## src/rtl/mem_arb_pkg.sv

```systemverilog
// Shared definitions for the two-requester memory arbiter.
// Holds the FSM state encoding, one-hot grant constants and the default
// watchdog limit used when ARB_TIMEOUT_EN is defined.
package mem_arb_pkg;

    typedef enum logic [1:0] {
        ST_IDLE = 2'd0,
        ST_BUSY = 2'd1,
        ST_DONE = 2'd2
    } arb_state_t;

    localparam logic [1:0] GNT_NONE = 2'b00;
    localparam logic [1:0] GNT_M0   = 2'b01;
    localparam logic [1:0] GNT_M1   = 2'b10;

    localparam int unsigned DEF_TIMEOUT_CYC = 255;

endpackage

```

## src/rtl/mem_arbiter_rr_arb2.sv

```systemverilog
// rr_arb2: two-way round-robin arbiter with a last-grant pointer register.
// Latency: grant is combinational from i_req; pointer updates one edge after i_upd.
// Backpressure: none; the caller decides when a grant is consumed via i_upd.
// Ports:
//   i_clk, i_rst       clock, synchronous active-high reset (pointer -> m1)
//   i_req[1:0]         request vector (bit0=m0, bit1=m1)
//   i_upd              pulse: commit the finished owner to the pointer
//   i_upd_last_m1      finished owner was m1 (1) or m0 (0)
//   o_gnt[1:0]         one-hot winner, 00 when nobody requests
module rr_arb2
    import mem_arb_pkg::*;
(
    input  logic       i_clk,
    input  logic       i_rst,
    input  logic [1:0] i_req,
    input  logic       i_upd,
    input  logic       i_upd_last_m1,
    output logic [1:0] o_gnt
);

    // 1 = m1 was granted last, so m0 wins the next tie.
    logic r_last_m1;

    always_ff @(posedge i_clk) begin
        if (i_rst) begin
            r_last_m1 <= 1'b1;
        end else if (i_upd) begin
            r_last_m1 <= i_upd_last_m1;
        end
    end

    always_comb begin
        o_gnt = GNT_NONE;
        case (i_req)
            2'b01:   o_gnt = GNT_M0;
            2'b10:   o_gnt = GNT_M1;
            2'b11:   o_gnt = r_last_m1 ? GNT_M0 : GNT_M1;
            default: o_gnt = GNT_NONE;
        endcase
    end

endmodule

```

## src/rtl/mem_arbiter.sv

```systemverilog
// mem_arbiter: two requesters (m0 LSU, m1 fetch/loader) share one SRAM controller.
// Latency: req->ack = downstream latency + 2 cycles (IDLE sample, BUSY, DONE ack).
// Backpressure: one transaction in flight; requesters wait with req held until ack.
// Ports:
//   i_clk, i_rst                         clock, synchronous active-high reset
//   i_mX_req/wren/addr/wdata/control     requester X command (level request)
//   o_mX_ack, o_mX_rdata                 requester X completion pulse and load data
//   o_s_rden/o_s_wren/addr/wdata/control downstream command, held until i_s_ack
//   i_s_ack, i_s_rdata                   downstream completion and load data
//   o_grant                              one-hot current owner, 00 when idle
//   o_err                                sticky watchdog timeout flag
// Build option: define ARB_TIMEOUT_EN to enable the BUSY watchdog (TIMEOUT_CYC
// cycles); otherwise BUSY waits indefinitely for i_s_ack and o_err is 0.
module mem_arbiter
    import mem_arb_pkg::*;
#(
    parameter int unsigned ADDR_W      = 16,
    parameter int unsigned TIMEOUT_CYC = DEF_TIMEOUT_CYC
) (
    input  logic              i_clk,
    input  logic              i_rst,

    input  logic              i_m0_req,
    input  logic              i_m0_wren,
    input  logic [ADDR_W-1:0] i_m0_addr,
    input  logic [31:0]       i_m0_wdata,
    input  logic [2:0]        i_m0_control,
    output logic              o_m0_ack,
    output logic [31:0]       o_m0_rdata,

    input  logic              i_m1_req,
    input  logic              i_m1_wren,
    input  logic [ADDR_W-1:0] i_m1_addr,
    input  logic [31:0]       i_m1_wdata,
    input  logic [2:0]        i_m1_control,
    output logic              o_m1_ack,
    output logic [31:0]       o_m1_rdata,

    output logic              o_s_rden,
    output logic              o_s_wren,
    output logic [ADDR_W-1:0] o_s_addr,
    output logic [31:0]       o_s_wdata,
    output logic [2:0]        o_s_control,
    input  logic              i_s_ack,
    input  logic [31:0]       i_s_rdata,

    output logic [1:0]        o_grant,
    output logic              o_err
);

    arb_state_t        r_state;
    logic [1:0]        r_grant;
    logic [1:0]        r_ack;
    logic [1:0]        r_rd_owner;   // which requester the captured rdata belongs to
    logic [31:0]       r_rdata;
    logic              r_s_rden;
    logic              r_s_wren;
    logic [ADDR_W-1:0] r_addr;
    logic [31:0]       r_wdata;
    logic [2:0]        r_control;

    logic [1:0]        w_arb_gnt;
    logic              w_sel_wren;
    logic [ADDR_W-1:0] w_sel_addr;
    logic [31:0]       w_sel_wdata;
    logic [2:0]        w_sel_control;

`ifdef ARB_TIMEOUT_EN
    // Counter holds the number of completed BUSY cycles; the last allowed
    // BUSY cycle is the one where it equals TIMEOUT_CYC-1.
    localparam logic [15:0] TMO_LAST = 16'(TIMEOUT_CYC - 1);
    logic [15:0] r_tmo_cnt;
    logic        r_err;
`else
    logic [15:0] w_unused_tmo;
    assign w_unused_tmo = 16'(TIMEOUT_CYC);
`endif

    rr_arb2 u_rr_arb2 (
        .i_clk         (i_clk),
        .i_rst         (i_rst),
        .i_req         ({i_m1_req, i_m0_req}),
        .i_upd         (r_state == ST_DONE),
        .i_upd_last_m1 (r_grant[1]),
        .o_gnt         (w_arb_gnt)
    );

    // Winner's command, only meaningful when w_arb_gnt is non-zero.
    always_comb begin
        w_sel_wren    = i_m0_wren;
        w_sel_addr    = i_m0_addr;
        w_sel_wdata   = i_m0_wdata;
        w_sel_control = i_m0_control;
        if (w_arb_gnt[1]) begin
            w_sel_wren    = i_m1_wren;
            w_sel_addr    = i_m1_addr;
            w_sel_wdata   = i_m1_wdata;
            w_sel_control = i_m1_control;
        end
    end

    always_ff @(posedge i_clk) begin
        if (i_rst) begin
            r_state    <= ST_IDLE;
            r_grant    <= GNT_NONE;
            r_ack      <= GNT_NONE;
            r_rd_owner <= GNT_NONE;
            r_rdata    <= '0;
            r_s_rden   <= 1'b0;
            r_s_wren   <= 1'b0;
            r_addr     <= '0;
            r_wdata    <= '0;
            r_control  <= '0;
`ifdef ARB_TIMEOUT_EN
            r_tmo_cnt  <= '0;
            r_err      <= 1'b0;
`endif
        end else begin
            // Acks are single-cycle: only the BUSY->DONE transition sets them.
            r_ack <= GNT_NONE;
            case (r_state)
                ST_IDLE: begin
                    if (w_arb_gnt != GNT_NONE) begin
                        r_grant   <= w_arb_gnt;
                        r_addr    <= w_sel_addr;
                        r_wdata   <= w_sel_wdata;
                        r_control <= w_sel_control;
                        r_s_rden  <= ~w_sel_wren;
                        r_s_wren  <= w_sel_wren;
`ifdef ARB_TIMEOUT_EN
                        r_tmo_cnt <= '0;
`endif
                        r_state   <= ST_BUSY;
                    end
                end
                ST_BUSY: begin
                    if (i_s_ack) begin
                        r_rdata    <= i_s_rdata;
                        r_rd_owner <= r_grant;
                        r_s_rden   <= 1'b0;
                        r_s_wren   <= 1'b0;
                        r_ack      <= r_grant;
                        r_state    <= ST_DONE;
                    end
`ifdef ARB_TIMEOUT_EN
                    else if (r_tmo_cnt == TMO_LAST) begin
                        // Give up on the downstream: complete with zero data.
                        r_rdata    <= '0;
                        r_rd_owner <= r_grant;
                        r_s_rden   <= 1'b0;
                        r_s_wren   <= 1'b0;
                        r_ack      <= r_grant;
                        r_err      <= 1'b1;
                        r_state    <= ST_DONE;
                    end else begin
                        r_tmo_cnt  <= r_tmo_cnt + 16'd1;
                    end
`endif
                end
                ST_DONE: begin
                    r_grant <= GNT_NONE;
                    r_state <= ST_IDLE;
                end
                default: begin
                    r_state <= ST_IDLE;
                end
            endcase
        end
    end

    assign o_m0_ack    = r_ack[0];
    assign o_m1_ack    = r_ack[1];
    assign o_m0_rdata  = r_rd_owner[0] ? r_rdata : 32'h0;
    assign o_m1_rdata  = r_rd_owner[1] ? r_rdata : 32'h0;
    assign o_s_rden    = r_s_rden;
    assign o_s_wren    = r_s_wren;
    assign o_s_addr    = r_addr;
    assign o_s_wdata   = r_wdata;
    assign o_s_control = r_control;
    assign o_grant     = r_grant;
`ifdef ARB_TIMEOUT_EN
    assign o_err       = r_err;
`else
    assign o_err       = 1'b0;
`endif

endmodule

```

## config.mk

```make
export PLATFORM = ihp-sg13g2
export DESIGN_NAME = mem_arbiter
export DESIGN_NICKNAME = d
export VERILOG_FILES = /design/src/rtl/mem_arb_pkg.sv /design/src/rtl/mem_arbiter_rr_arb2.sv /design/src/rtl/mem_arbiter.sv
export SDC_FILE = /design/constraint.sdc
export NUM_CORES = 1
export LEC_CHECK = 0
export BUFFER_PORTS_ARGS = -buffer_cell sg13g2_buf_2
export CORE_ASPECT_RATIO = 1.5
export CORE_MARGIN = 25
export CORE_UTILIZATION = 49
export DETAILED_ROUTE_END_ITERATION = 10
export GPL_TIMING_DRIVEN = 0
export PLACE_DENSITY = 0.9
export SLEW_MARGIN = 10
export SYNTH_ARGS = -nofsm -noshare
export SYNTH_HDL_FRONTEND = slang
export SYNTH_SLANG_ARGS = --single-unit
```

## constraint.sdc

```tcl
create_clock -name i_clk -period 1.15 [get_ports i_clk]
set_input_delay 0.115 -clock i_clk [delete_from_list [all_inputs] [get_ports i_clk]]
set_output_delay 0.115 -clock i_clk [all_outputs]
set_load 0.02 [all_outputs]
```

==> impl_metrics.tcl, run 1 <==
set metrics [dict create \
    post-route-period-util_pct 98.0 \
    fp.dieArea_um2 35300 \
    vias 5866 \
    cts_root_buffer "buf_8" \
    worstPathMaxFanout 8 \
    setup_viol 0 \
    cts_tree "built" \
    p_leak_nw 395 \
    reg2reg_slack_ns 0.02 \
    p_per_area_nw_per_um2 656 \
    min_to "o_s_wdata[5]$_SDFFE_PP0P_" \
    critPathLaunchType "register" \
    path_class "reg -> reg" \
    syn_inst 560 \
    yosysMostFrequentCell "a21oi_1" \
    io_pins 263 \
    min_period_ns 1.13 \
    cp.arrival_ns 1.29 \
    yosysWarnings 1 \
    route.detailed.drc 0 \
    die_w_um 162 \
    worst_clock_skew_ns 0.00401 \
    timing.rr.start "r_state[0]$_SDFFE_PP0P_" \
    drv_fanout 1 \
    final_nets 1163 \
    row_count 44 \
    grt_pass1_wl_um 43800 \
    clk_pin_slew_worst_paths_ns 0.03 \
    numCtsBuffers 17 \
    gr-total-overflow 0 \
    r2r_end "r_rdata[13]$_SDFFE_PP0P_" \
    cts.path.max_buffers 2 \
    drv_slew 0 \
    crit_path_end_kind "register" \
    hold_violations 0 \
    cts.sinks 94 \
    synth_common_cells "a21oi_1 (140), dfrbpq_1 (94), nand2_1 (73), and2_1 (67), o21ai_1 (54)" \
    stdcell_count 1022 \
    die_h_um 218 \
    vias_per_cell 5.74 \
    core_area_um2 18500 \
    synthTopCellsByArea "dfrbpq_1 (50%), a21oi_1 (14%), and3_1 (7.2%), and2_1 (6.6%), nand2_1 (5.7%)" \
    ys.flop_type "dfrbpq_1" \
    drtIter0Drc 441 \
    drt-total-wl_um 31500 \
    insertion_delay_ns 0.29 \
    r2r_cells 8 \
    maxCapViolations 0 \
    grt_antenna_before_repair 0 \
    max_freq_ghz 0.887 \
    gp_congestion 0.614 \
    synthToLayoutAreaGrowth_pct 54.4 \
    place_inst 964 \
    grt_pass1_vias 5556 \
    grt_max_degree 17 \
    yosysTopAreaCellShare_pct 49.9 \
    synth_area_um2 9230 \
    ys_seq_area_share_pct 49.9 \
    dp_hpwl_um 23400 \
    syn_area_per_cell_um2 16.5 \
    hp-class "in -> reg" \
    ant_nets 0 \
    drive_above_1_share_pct 35.5 \
    whs_path_depth 3 \
    max-vdd-ir-drop_mv 8.03 \
    rsz0062_at_grt "yes" \
    min_from "i_m0_wdata[5]" \
    io_buffers 260 \
    ys_types 24 \
    track_usage_pct 11.4 \
    relSlewSlack_pct 91.9 \
    synth_top_area_cell "dfrbpq_1" \
    drtPass1Iterations 5 \
    start_util_pct 49.8 \
    tightest_slew_ns 0.203 \
    wire_per_inst_um 30.9 \
    status "complete, but fails checks" \
    insertedDiodeCount 0 \
    violations "fanout limit" \
    nWellTaps 0 \
    critical_path_required_ns 1.31 \
    synth_seq_cells 94 \
    cts_max_level 4 \
    fin_util_pct 76.9 \
]
[timing repair]
action,in CTS,in global routing
resized for setup,36,36
setup buffers,2,9
pin swaps,0,2
hold buffers,30,0
endpoints found under the hold margin,30,0
endpoints found under the setup margin,119,105
[cell families (layout without fill, tap and decap cells)]
logic type	count (synthesis)	after routing	synth area share [%]
AOI/OAI and AO/OA	196	196	19.4
buffers and inverters	59	428	9.16
DFF	94	94	49.9
muxes	1	1	0.197
other	2	95	0.157
and+or+nand+nor	208	208	21.2
[metal layers]
| layer | vias to the layer above | global-route usage [%] | routed length (um) |
|---|---|---|---|
| Metal4 | 11 | 0.190 | 1980 |
| Metal3 | 301 | 16.6 | 13200 |
| Metal1 | 2822 | - | - |
| Metal2 | 2732 | 30.1 | 16300 |
| Metal5 | - | 0 | 89 |
[worst max-delay path by stage]
stage	startpoint	endpoint	depth (start not counted)
final	r_state[0]$_SDFFE_PP0P_	r_rdata[13]$_SDFFE_PP0P_	8
after floorplan	r_state[1]$_SDFFE_PP0P_	o_s_addr[0]$_SDFFE_PP0P_	7
after global routing	r_state[0]$_SDFFE_PP0P_	r_rdata[13]$_SDFFE_PP0P_	8
after detailed placement	r_state[1]$_SDFFE_PP0P_	o_s_addr[13]$_SDFFE_PP0P_	9
after CTS	r_state[1]$_SDFFE_PP0P_	o_s_addr[13]$_SDFFE_PP0P_	9
after global placement	r_state[1]$_SDFFE_PP0P_	o_s_addr[12]$_SDFFE_PP0P_	7
[worst max-delay path, cell delays in order, from the launching register on]
cell and delay [ns]:
dfrbpq_2 0.20, nor2b_2 0.09, nand2_1 0.04, buf_4 0.10, buf_4 0.11, buf_4 0.11
buf_2 0.13, nand2_1 0.11, a21oi_1 0.10
[final cells by class]
type	instances	area, um^2
Sequential cell	94	4610
Fill cell	781	4270
Multi-Input combinational cell	405	3800
Timing Repair Buffer	352	3510
Buffer	56	864
Clock buffer	17	749
Tie cell	95	689
Clock inverter	2	10.9
Inverter	1	7.26
[power by group]
group	switching [W]	internal (W)	total, W
registers	0.000108	0.00476	0.00486
logic	0.000721	0.000682	0.00140
clock network	0.000993	0.00209	0.00308
[stage by stage]
step | setup WS (ns) | hold WS [ns] | power, W | cell area [um^2] | TNS (ns)
6_report | 0.0230 | 0.0238 | 0.00934 | 14200 | 0
5_1_grt | -0.0679 | 0.0108 | 0.00962 | 14200 | -0.189
3_5_place_dp | -0.389 | 0.290 | 0.00611 | 12600 | -16.98
3_3_place_gp | 0.196 | 0.282 | 0.00602 | 12300 | 0
4_1_cts | -0.00323 | 0.0115 | 0.00931 | 14000 | -0.00323
2_1_floorplan | 0.299 | 0.218 | 0.00555 | 9900 | 0
[placed cells by master, fill, tap and decap left out, types with 2 or more instances in the layout]
cell type	count
buf_2	281
a21oi_1	134
tiehi	94
dfrbpq_1	90
nand2_1	71
and2_1	67
o21ai_1	54
and3_1	52
buf_1	49
dlygate4sd3_1	30
buf_4	26
buf_16	20
buf_8	19
a21oi_2	6
nand2b_1	5
dfrbpq_2	4
nor2_2	2
nor2_1	2
nor2b_2	2
nand2_2	2
a21o_1	2
nand4_1	2
inv_1	2
[sequential cells by signal, indices dropped and copies added, names as in the netlist]
signal and count:
r_rdata 32, o_s_addr 16, r_state 2, o_grant 2
r_ack 2, u_rr_arb2.r_last_m1 1, o_s_rden 1, o_s_wren 1
o_s_control 3, o_s_wdata 32, r_rd_owner 2
No activity file was read; power rests on OpenSTA's default activity.
==> inputs of run 2 (changes only) <==
--- a/config.mk
+++ b/config.mk
@@ -8,11 +8,12 @@
 export BUFFER_PORTS_ARGS = -buffer_cell sg13g2_buf_2
 export CORE_ASPECT_RATIO = 1.5
 export CORE_MARGIN = 25
-export CORE_UTILIZATION = 49
+export CORE_UTILIZATION = 51
 export DETAILED_ROUTE_END_ITERATION = 10
 export GPL_TIMING_DRIVEN = 0
-export PLACE_DENSITY = 0.9
+export PLACE_DENSITY = 0.89
 export SLEW_MARGIN = 10
 export SYNTH_ARGS = -nofsm -noshare
 export SYNTH_HDL_FRONTEND = slang
+export SYNTH_HIERARCHICAL = 1
 export SYNTH_SLANG_ARGS = --single-unit
==> run 2 against run 1 <==
Effect of this change: the flow still finishes with violations (fanout limit); power increased by 7.4%; fmax increased by 1.0%; cell area increased by 15%; sequential power about the same; core utilization increased by 0.21 points; via count decreased by 0.82%; synthesized cell count increased by 1.4%.
==> impl_metrics.tcl, run 2 <==
set metrics [dict create \
    p_seq_share_pct 48.5 \
    synth_area_um2 11000 \
    p_switching_w 0.00209 \
    hp-class "in -> reg" \
    netSwitchingFraction_pct 20.9 \
    final_common_cell "buf_2" \
    die_h_um 230 \
    cts.path.max_buffers 2 \
    place_area_um2 14500 \
    wl_metal2_um 18100 \
    p_per_area_nw_per_um2 613 \
    grt_pass1_vias 5976 \
    ys_seq_area_share_pct 41.7 \
    nWellTaps 0 \
    cts.sinks 94 \
    wire_per_inst_um 32.7 \
    syn_area_per_cell_um2 19.4 \
    power_frac_clock_pct 30.9 \
    clk_pin_slew_worst_paths_ns 0.03 \
    grt_antenna_before_repair 0 \
    min_period_ns 1.12 \
    fp.dieArea_um2 39200 \
    synthToLayoutAreaGrowth_pct 48.4 \
    pwr-share-comb_pct 20.6 \
    synth_seq_cells 94 \
    ys_types 30 \
    numCtsBuffers 17 \
    maxCapViolations 0 \
    p_leak_nw 483 \
    max-vdd-ir-drop_mv 10.5 \
    cts_root_buffer "buf_8" \
    insertedDiodeCount 0 \
    gp_congestion 0.620 \
    synthTopCellsByArea "dfrbpq_1 (42%), nor3_2 (13%), mux2_2 (6.9%), buf_8 (6.2%), and2_1 (5.5%)" \
    drtIter0Drc 337 \
    io_buffers 260 \
    grt_pass1_wl_um 47200 \
    insertion_delay_ns 0.30 \
    cts_max_level 4 \
    syn_inst 568 \
    yosysWarnings 4 \
    final_nets 1173 \
    drv_slew 0 \
    dr_wl_metal4_um 1150 \
    start_util_pct 52.0 \
    fin_area_um2 16400 \
    dp_hpwl_um 25400 \
    place_inst 975 \
    drt-total-wl_um 33800 \
    hold_violations 0 \
    drive_above_1_share_pct 53.7 \
    die_w_um 170 \
    ant_nets 0 \
    gr-total-overflow 0 \
    row_count 47 \
    relSlewSlack_pct 88.5 \
    critPathSlowestCell "dfrbpq_2" \
    critPathLaunchType "register" \
    final_cell_mix "buf_2 (264), tiehi (94), nor3_2 (92)" \
    tns_ns 0 \
    cp_slowest_stage_delay_ns 0.20 \
    route.detailed.drc 0 \
    hold-worst-slack_ns 0.0274 \
    status "complete, but fails checks" \
    ys.flop_type "dfrbpq_1" \
    post-route-period-util_pct 97.0 \
    core_area_um2 21200 \
    highest_layer "Metal5" \
    metal3_length_um 14500 \
    track_usage_pct 11.1 \
    drtPass1Iterations 4 \
    max_freq_ghz 0.896 \
    stdcell_count 1032 \
    synth_top_area_cell "dfrbpq_1" \
    path_class "reg -> reg" \
    vias_per_cell 5.64 \
    tightest_slew_ns 0.287 \
    worst_clock_skew_ns 0.00659 \
    yosysTopAreaCellShare_pct 41.7 \
    crit_path_end_kind "register" \
    vias 5818 \
    critical_path_required_ns 1.31 \
    cp.arrival_ns 1.28 \
    cts_tree "built" \
    grt_max_degree 17 \
    synth_common_cells "dfrbpq_1 (94), nor3_2 (91), and2_1 (67), a21oi_1 (60), mux2_2 (38)" \
    p_int_w 0.00794 \
    yosysMostFrequentCell "dfrbpq_1" \
    worstPathMaxFanout 8 \
    violations "fanout limit" \
    path_cells "buf_16, buf_4, nor2b_2, buf_8, buf_16, buf_4, nand3_1, a21oi_2" \
    setup_viol 0 \
    io_pins 263 \
    drv_fanout 1 \
]
==> run 2: worst max-delay path: cells and delay by family (launching register included) <==
kind,cells,cell delay [ns]
simple gates,2,0.22
flops,1,0.20
compound gates,1,0.10
buf+inv,5,0.46
==> run 2: timing repair <==
action	in CTS	in global routing
endpoints found under the hold margin	31	1
setup endpoints to repair	139	120
resized for setup	74	53
hold buffers	32	1
pin swaps	4	12
setup buffers	1	6
==> run 2: power groups by stage <==
stage	logic, W	registers (W)	clock network, W
2_1_floorplan	0.00108	0.00499	0
5_1_grt	0.00219	0.00489	0.00324
3_3_place_gp	0.00171	0.00489	0
6_report	0.00207	0.00487	0.00310
3_5_place_dp	0.00180	0.00490	0
4_1_cts	0.00195	0.00486	0.00313
==> run 2: routing by layer <==
metal	GRT usage (%)	vias to the layer above
Metal1	-	2886
Metal2	28.5	2737
Metal3	17.0	191
Metal4	0.0814	4
Metal5	0	-
==> run 2: per-stage QoR <==
stage	power [W]	utilization, %	setup WS [ns]
global placement	0.00659	66.2	0.0973
global route	0.0103	77.1	-0.0294
finish	0.0100	77.1	0.0345
CTS	0.00994	75.3	0.000775
floorplan	0.00608	-	0.210
detailed placement	0.00670	68.1	-0.534
==> run 2: area by class of cell <==
| cell class | instances | area (um^2) |
|---|---|---|
| inverters | 2 | 10.9 |
| repair buffers | 355 | 3820 |
| multi-input cells | 406 | 5090 |
| flip-flops and latches | 94 | 4610 |
| clock inverters | 2 | 10.9 |
| plain buffers | 61 | 1400 |
| fillers | 830 | 4850 |
| clock buffers | 17 | 749 |
| tie cells | 95 | 689 |
==> run 2: kinds of logic after synthesis <==
family          share of synthesized area [%]
compound gates                           9.42
simple gates                             26.7
other cells                             0.197
mux                                      9.17
flops                                    41.7
buf+inv                                  12.7
==> run 2: path summary, 6_finish.rpt <==
kind                                           startpoint                                to  slack, ns  depth (start not counted)
worst max register to register    r_state[0]$_SDFFE_PP0P_           r_rdata[4]$_SDFFE_PP0P_       0.03                          8
worst min register to register  o_s_addr[13]$_SDFFE_PP0P_         o_s_addr[13]$_SDFFE_PP0P_       0.29                          2
worst min-delay path                                i_rst  u_rr_arb2/r_last_m1$_SDFFE_PP1P_       0.03                          2
worst max-delay path              r_state[0]$_SDFFE_PP0P_           r_rdata[4]$_SDFFE_PP0P_       0.03                          8
==> inputs of run 3 (changes only) <==
--- a/config.mk
+++ b/config.mk
@@ -8,12 +8,11 @@
 export BUFFER_PORTS_ARGS = -buffer_cell sg13g2_buf_2
 export CORE_ASPECT_RATIO = 1.5
 export CORE_MARGIN = 25
-export CORE_UTILIZATION = 51
+export CORE_UTILIZATION = 33
 export DETAILED_ROUTE_END_ITERATION = 10
 export GPL_TIMING_DRIVEN = 0
-export PLACE_DENSITY = 0.89
+export PLACE_DENSITY = 0.66
 export SLEW_MARGIN = 10
 export SYNTH_ARGS = -nofsm -noshare
 export SYNTH_HDL_FRONTEND = slang
-export SYNTH_HIERARCHICAL = 1
 export SYNTH_SLANG_ARGS = --single-unit
==> constraint.sdc (replaced) <==
create_clock -name i_clk -period 1.15 [get_ports i_clk]
set_input_delay 0.0575 -clock i_clk [delete_from_list [all_inputs] [get_ports i_clk]]
set_output_delay 0.0575 -clock i_clk [all_outputs]
set_load 0.02 [all_outputs]
==> run 3 against run 2 <==
Effect of this change: the run still ends with fanout limit unresolved; worst setup slack improved by 0.033 ns; cell area fell by 7.3%; register-to-register slack improved by 0.03 ns; core utilization fell by 21 points; via count fell by 2.5%; non-clock buffer count rose by 48; largest power group unchanged; highest routed layer unchanged.
==> impl_metrics.tcl, run 3 (synthesis results as in run 1) <==
set metrics [dict create \
    io_pins 263 \
    min_from "i_rst" \
    ant_nets 0 \
    gr-total-overflow 0 \
    r2r_end "o_s_addr[7]$_SDFFE_PP0P_" \
    drtIter0Drc 294 \
    cts_root_buffer "buf_8" \
    io_buffers 260 \
    numCtsBuffers 17 \
    status "complete, but fails checks" \
    hold_violations 0 \
    crit_path_end_kind "register" \
    timing.rr.start "r_state[1]$_SDFFE_PP0P_" \
    fin_util_pct 55.8 \
    drtPass1Iterations 4 \
    vias_per_cell 5.26 \
    fill_cells 1499 \
    p_per_area_nw_per_um2 623 \
    path_class "reg -> reg" \
    maxCapViolations 0 \
    cts.sinks 94 \
    worstPathMaxFanout 8 \
    grt_antenna_before_repair 0 \
    nWellTaps 0 \
    cts.path.max_buffers 2 \
    worst_clock_skew_ns 0.00218 \
    hp-class "in -> reg" \
    grt_pass1_wl_um 43600 \
    drt-total-wl_um 30400 \
    die_h_um 255 \
    synthToLayoutAreaGrowth_pct 64.5 \
    insertion_delay_ns 0.29 \
    post-route-period-util_pct 94.1 \
    wire_per_inst_um 28.2 \
    final_common_cell "buf_2" \
    final_cell_mix "buf_2 (284), a21oi_1 (130), tiehi (94)" \
    row_count 53 \
    violations "fanout limit" \
    cts_tree "built" \
    r2r_cells 9 \
    route.detailed.drc 0 \
    gp_congestion 0.558 \
    drv_fanout 1 \
    drv_slew 0 \
    min_to "r_rdata[14]$_SDFFE_PP0P_" \
    insertedDiodeCount 0 \
    p_leak_nw 880 \
    cts_max_level 4 \
    relSlewSlack_pct 91.5 \
    drive_above_1_share_pct 33.8 \
    cp.arrival_ns 1.26 \
    grt_pass1_vias 5836 \
    setup_viol 0 \
    clk_pin_slew_worst_paths_ns 0.03 \
    tightest_slew_ns 0.214 \
    max_freq_ghz 0.924 \
    reg2reg_slack_ns 0.07 \
    start_util_pct 33.9 \
    die_w_um 187 \
    stdcell_count 1078 \
    fp.dieArea_um2 47500 \
    grt_max_degree 17 \
    max-vdd-ir-drop_mv 16.4 \
    critical_path_required_ns 1.32 \
    core_area_um2 27200 \
    vias 5672 \
    min_period_ns 1.08 \
    dp_hpwl_um 23900 \
    final_nets 1219 \
    place_inst 962 \
    critPathLaunchType "register" \
    whs_path_depth 3 \
    track_usage_pct 8.42 \
]
[run 3: metal layers]
metal	up-vias	wire length (um)	GRT usage (%)
Metal1	2933	-	-
Metal5	-	6	0
Metal3	127	12900	12.6
Metal4	3	864	0.259
Metal2	2609	16700	21.7
[run 3: timing repair]
action,in CTS,in global routing
setup buffers,0,7
setup endpoints to repair,102,115
resized for setup,35,33
hold buffers,90,0
pin swaps,0,2
endpoints found under the hold margin,88,0
[run 3: critical path: stages (launching register included)]
cell and delay, ns:
dfrbpq_2 0.20, nor2_2 0.07, nor2b_2 0.13, buf_8 0.09
buf_16 0.07, buf_16 0.07, buf_16 0.07, buf_1 0.10
o21ai_1 0.09, a21oi_1 0.07
[run 3: worst max path at each step]
| stage | startpoint | to | depth (start not counted) |
|---|---|---|---|
| 6_report | r_state[1]$_SDFFE_PP0P_ | o_s_addr[7]$_SDFFE_PP0P_ | 9 |
| 5_1_grt | r_state[1]$_SDFFE_PP0P_ | o_s_addr[12]$_SDFFE_PP0P_ | 9 |
| 4_1_cts | r_state[1]$_SDFFE_PP0P_ | o_s_addr[5]$_SDFFE_PP0P_ | 9 |
| 3_5_place_dp | r_state[1]$_SDFFE_PP0P_ | o_s_addr[12]$_SDFFE_PP0P_ | 9 |
| 3_3_place_gp | u_rr_arb2.r_last_m1$_SDFFE_PP1P_ | o_s_control[1]$_SDFFE_PP0P_ | 7 |
| 2_1_floorplan | r_state[1]$_SDFFE_PP0P_ | o_s_addr[0]$_SDFFE_PP0P_ | 7 |
[run 3: layout make-up]
cell class	instances	area, um^2	area share, %
Buffer	56	826	5.44
Timing Repair Buffer	408	4470	29.4
Sequential cell	94	4610	30.4
Inverter	1	7.26	0.0478
Clock buffer	17	749	4.94
Multi-Input combinational cell	405	3820	25.2
Clock inverter	2	10.9	0.0717
Tie cell	95	689	4.54
[run 3: power by group]
group	total, W	internal (W)	switching (W)
Clock	0.00308	0.00209	0.000998
Sequential	0.00485	0.00476	0.0000973
Combinational	0.00152	0.000793	0.000729
[run 3: stage by stage]
stage	cell area [um^2]	hold slack, ns	setup WS [ns]	setup TNS (ns)	power (W)
after global routing	15200	0.00207	-0.00380	-0.00908	0.00981
final	15200	0.0176	0.0676	0	0.00946
after CTS	14900	0.000239	0.00103	0	0.00948
after global placement	12300	0.230	0.173	0	0.00605
after floorplan	9900	0.161	0.299	0	0.00555
after detailed placement	12600	0.233	-0.424	-20.46	0.00613
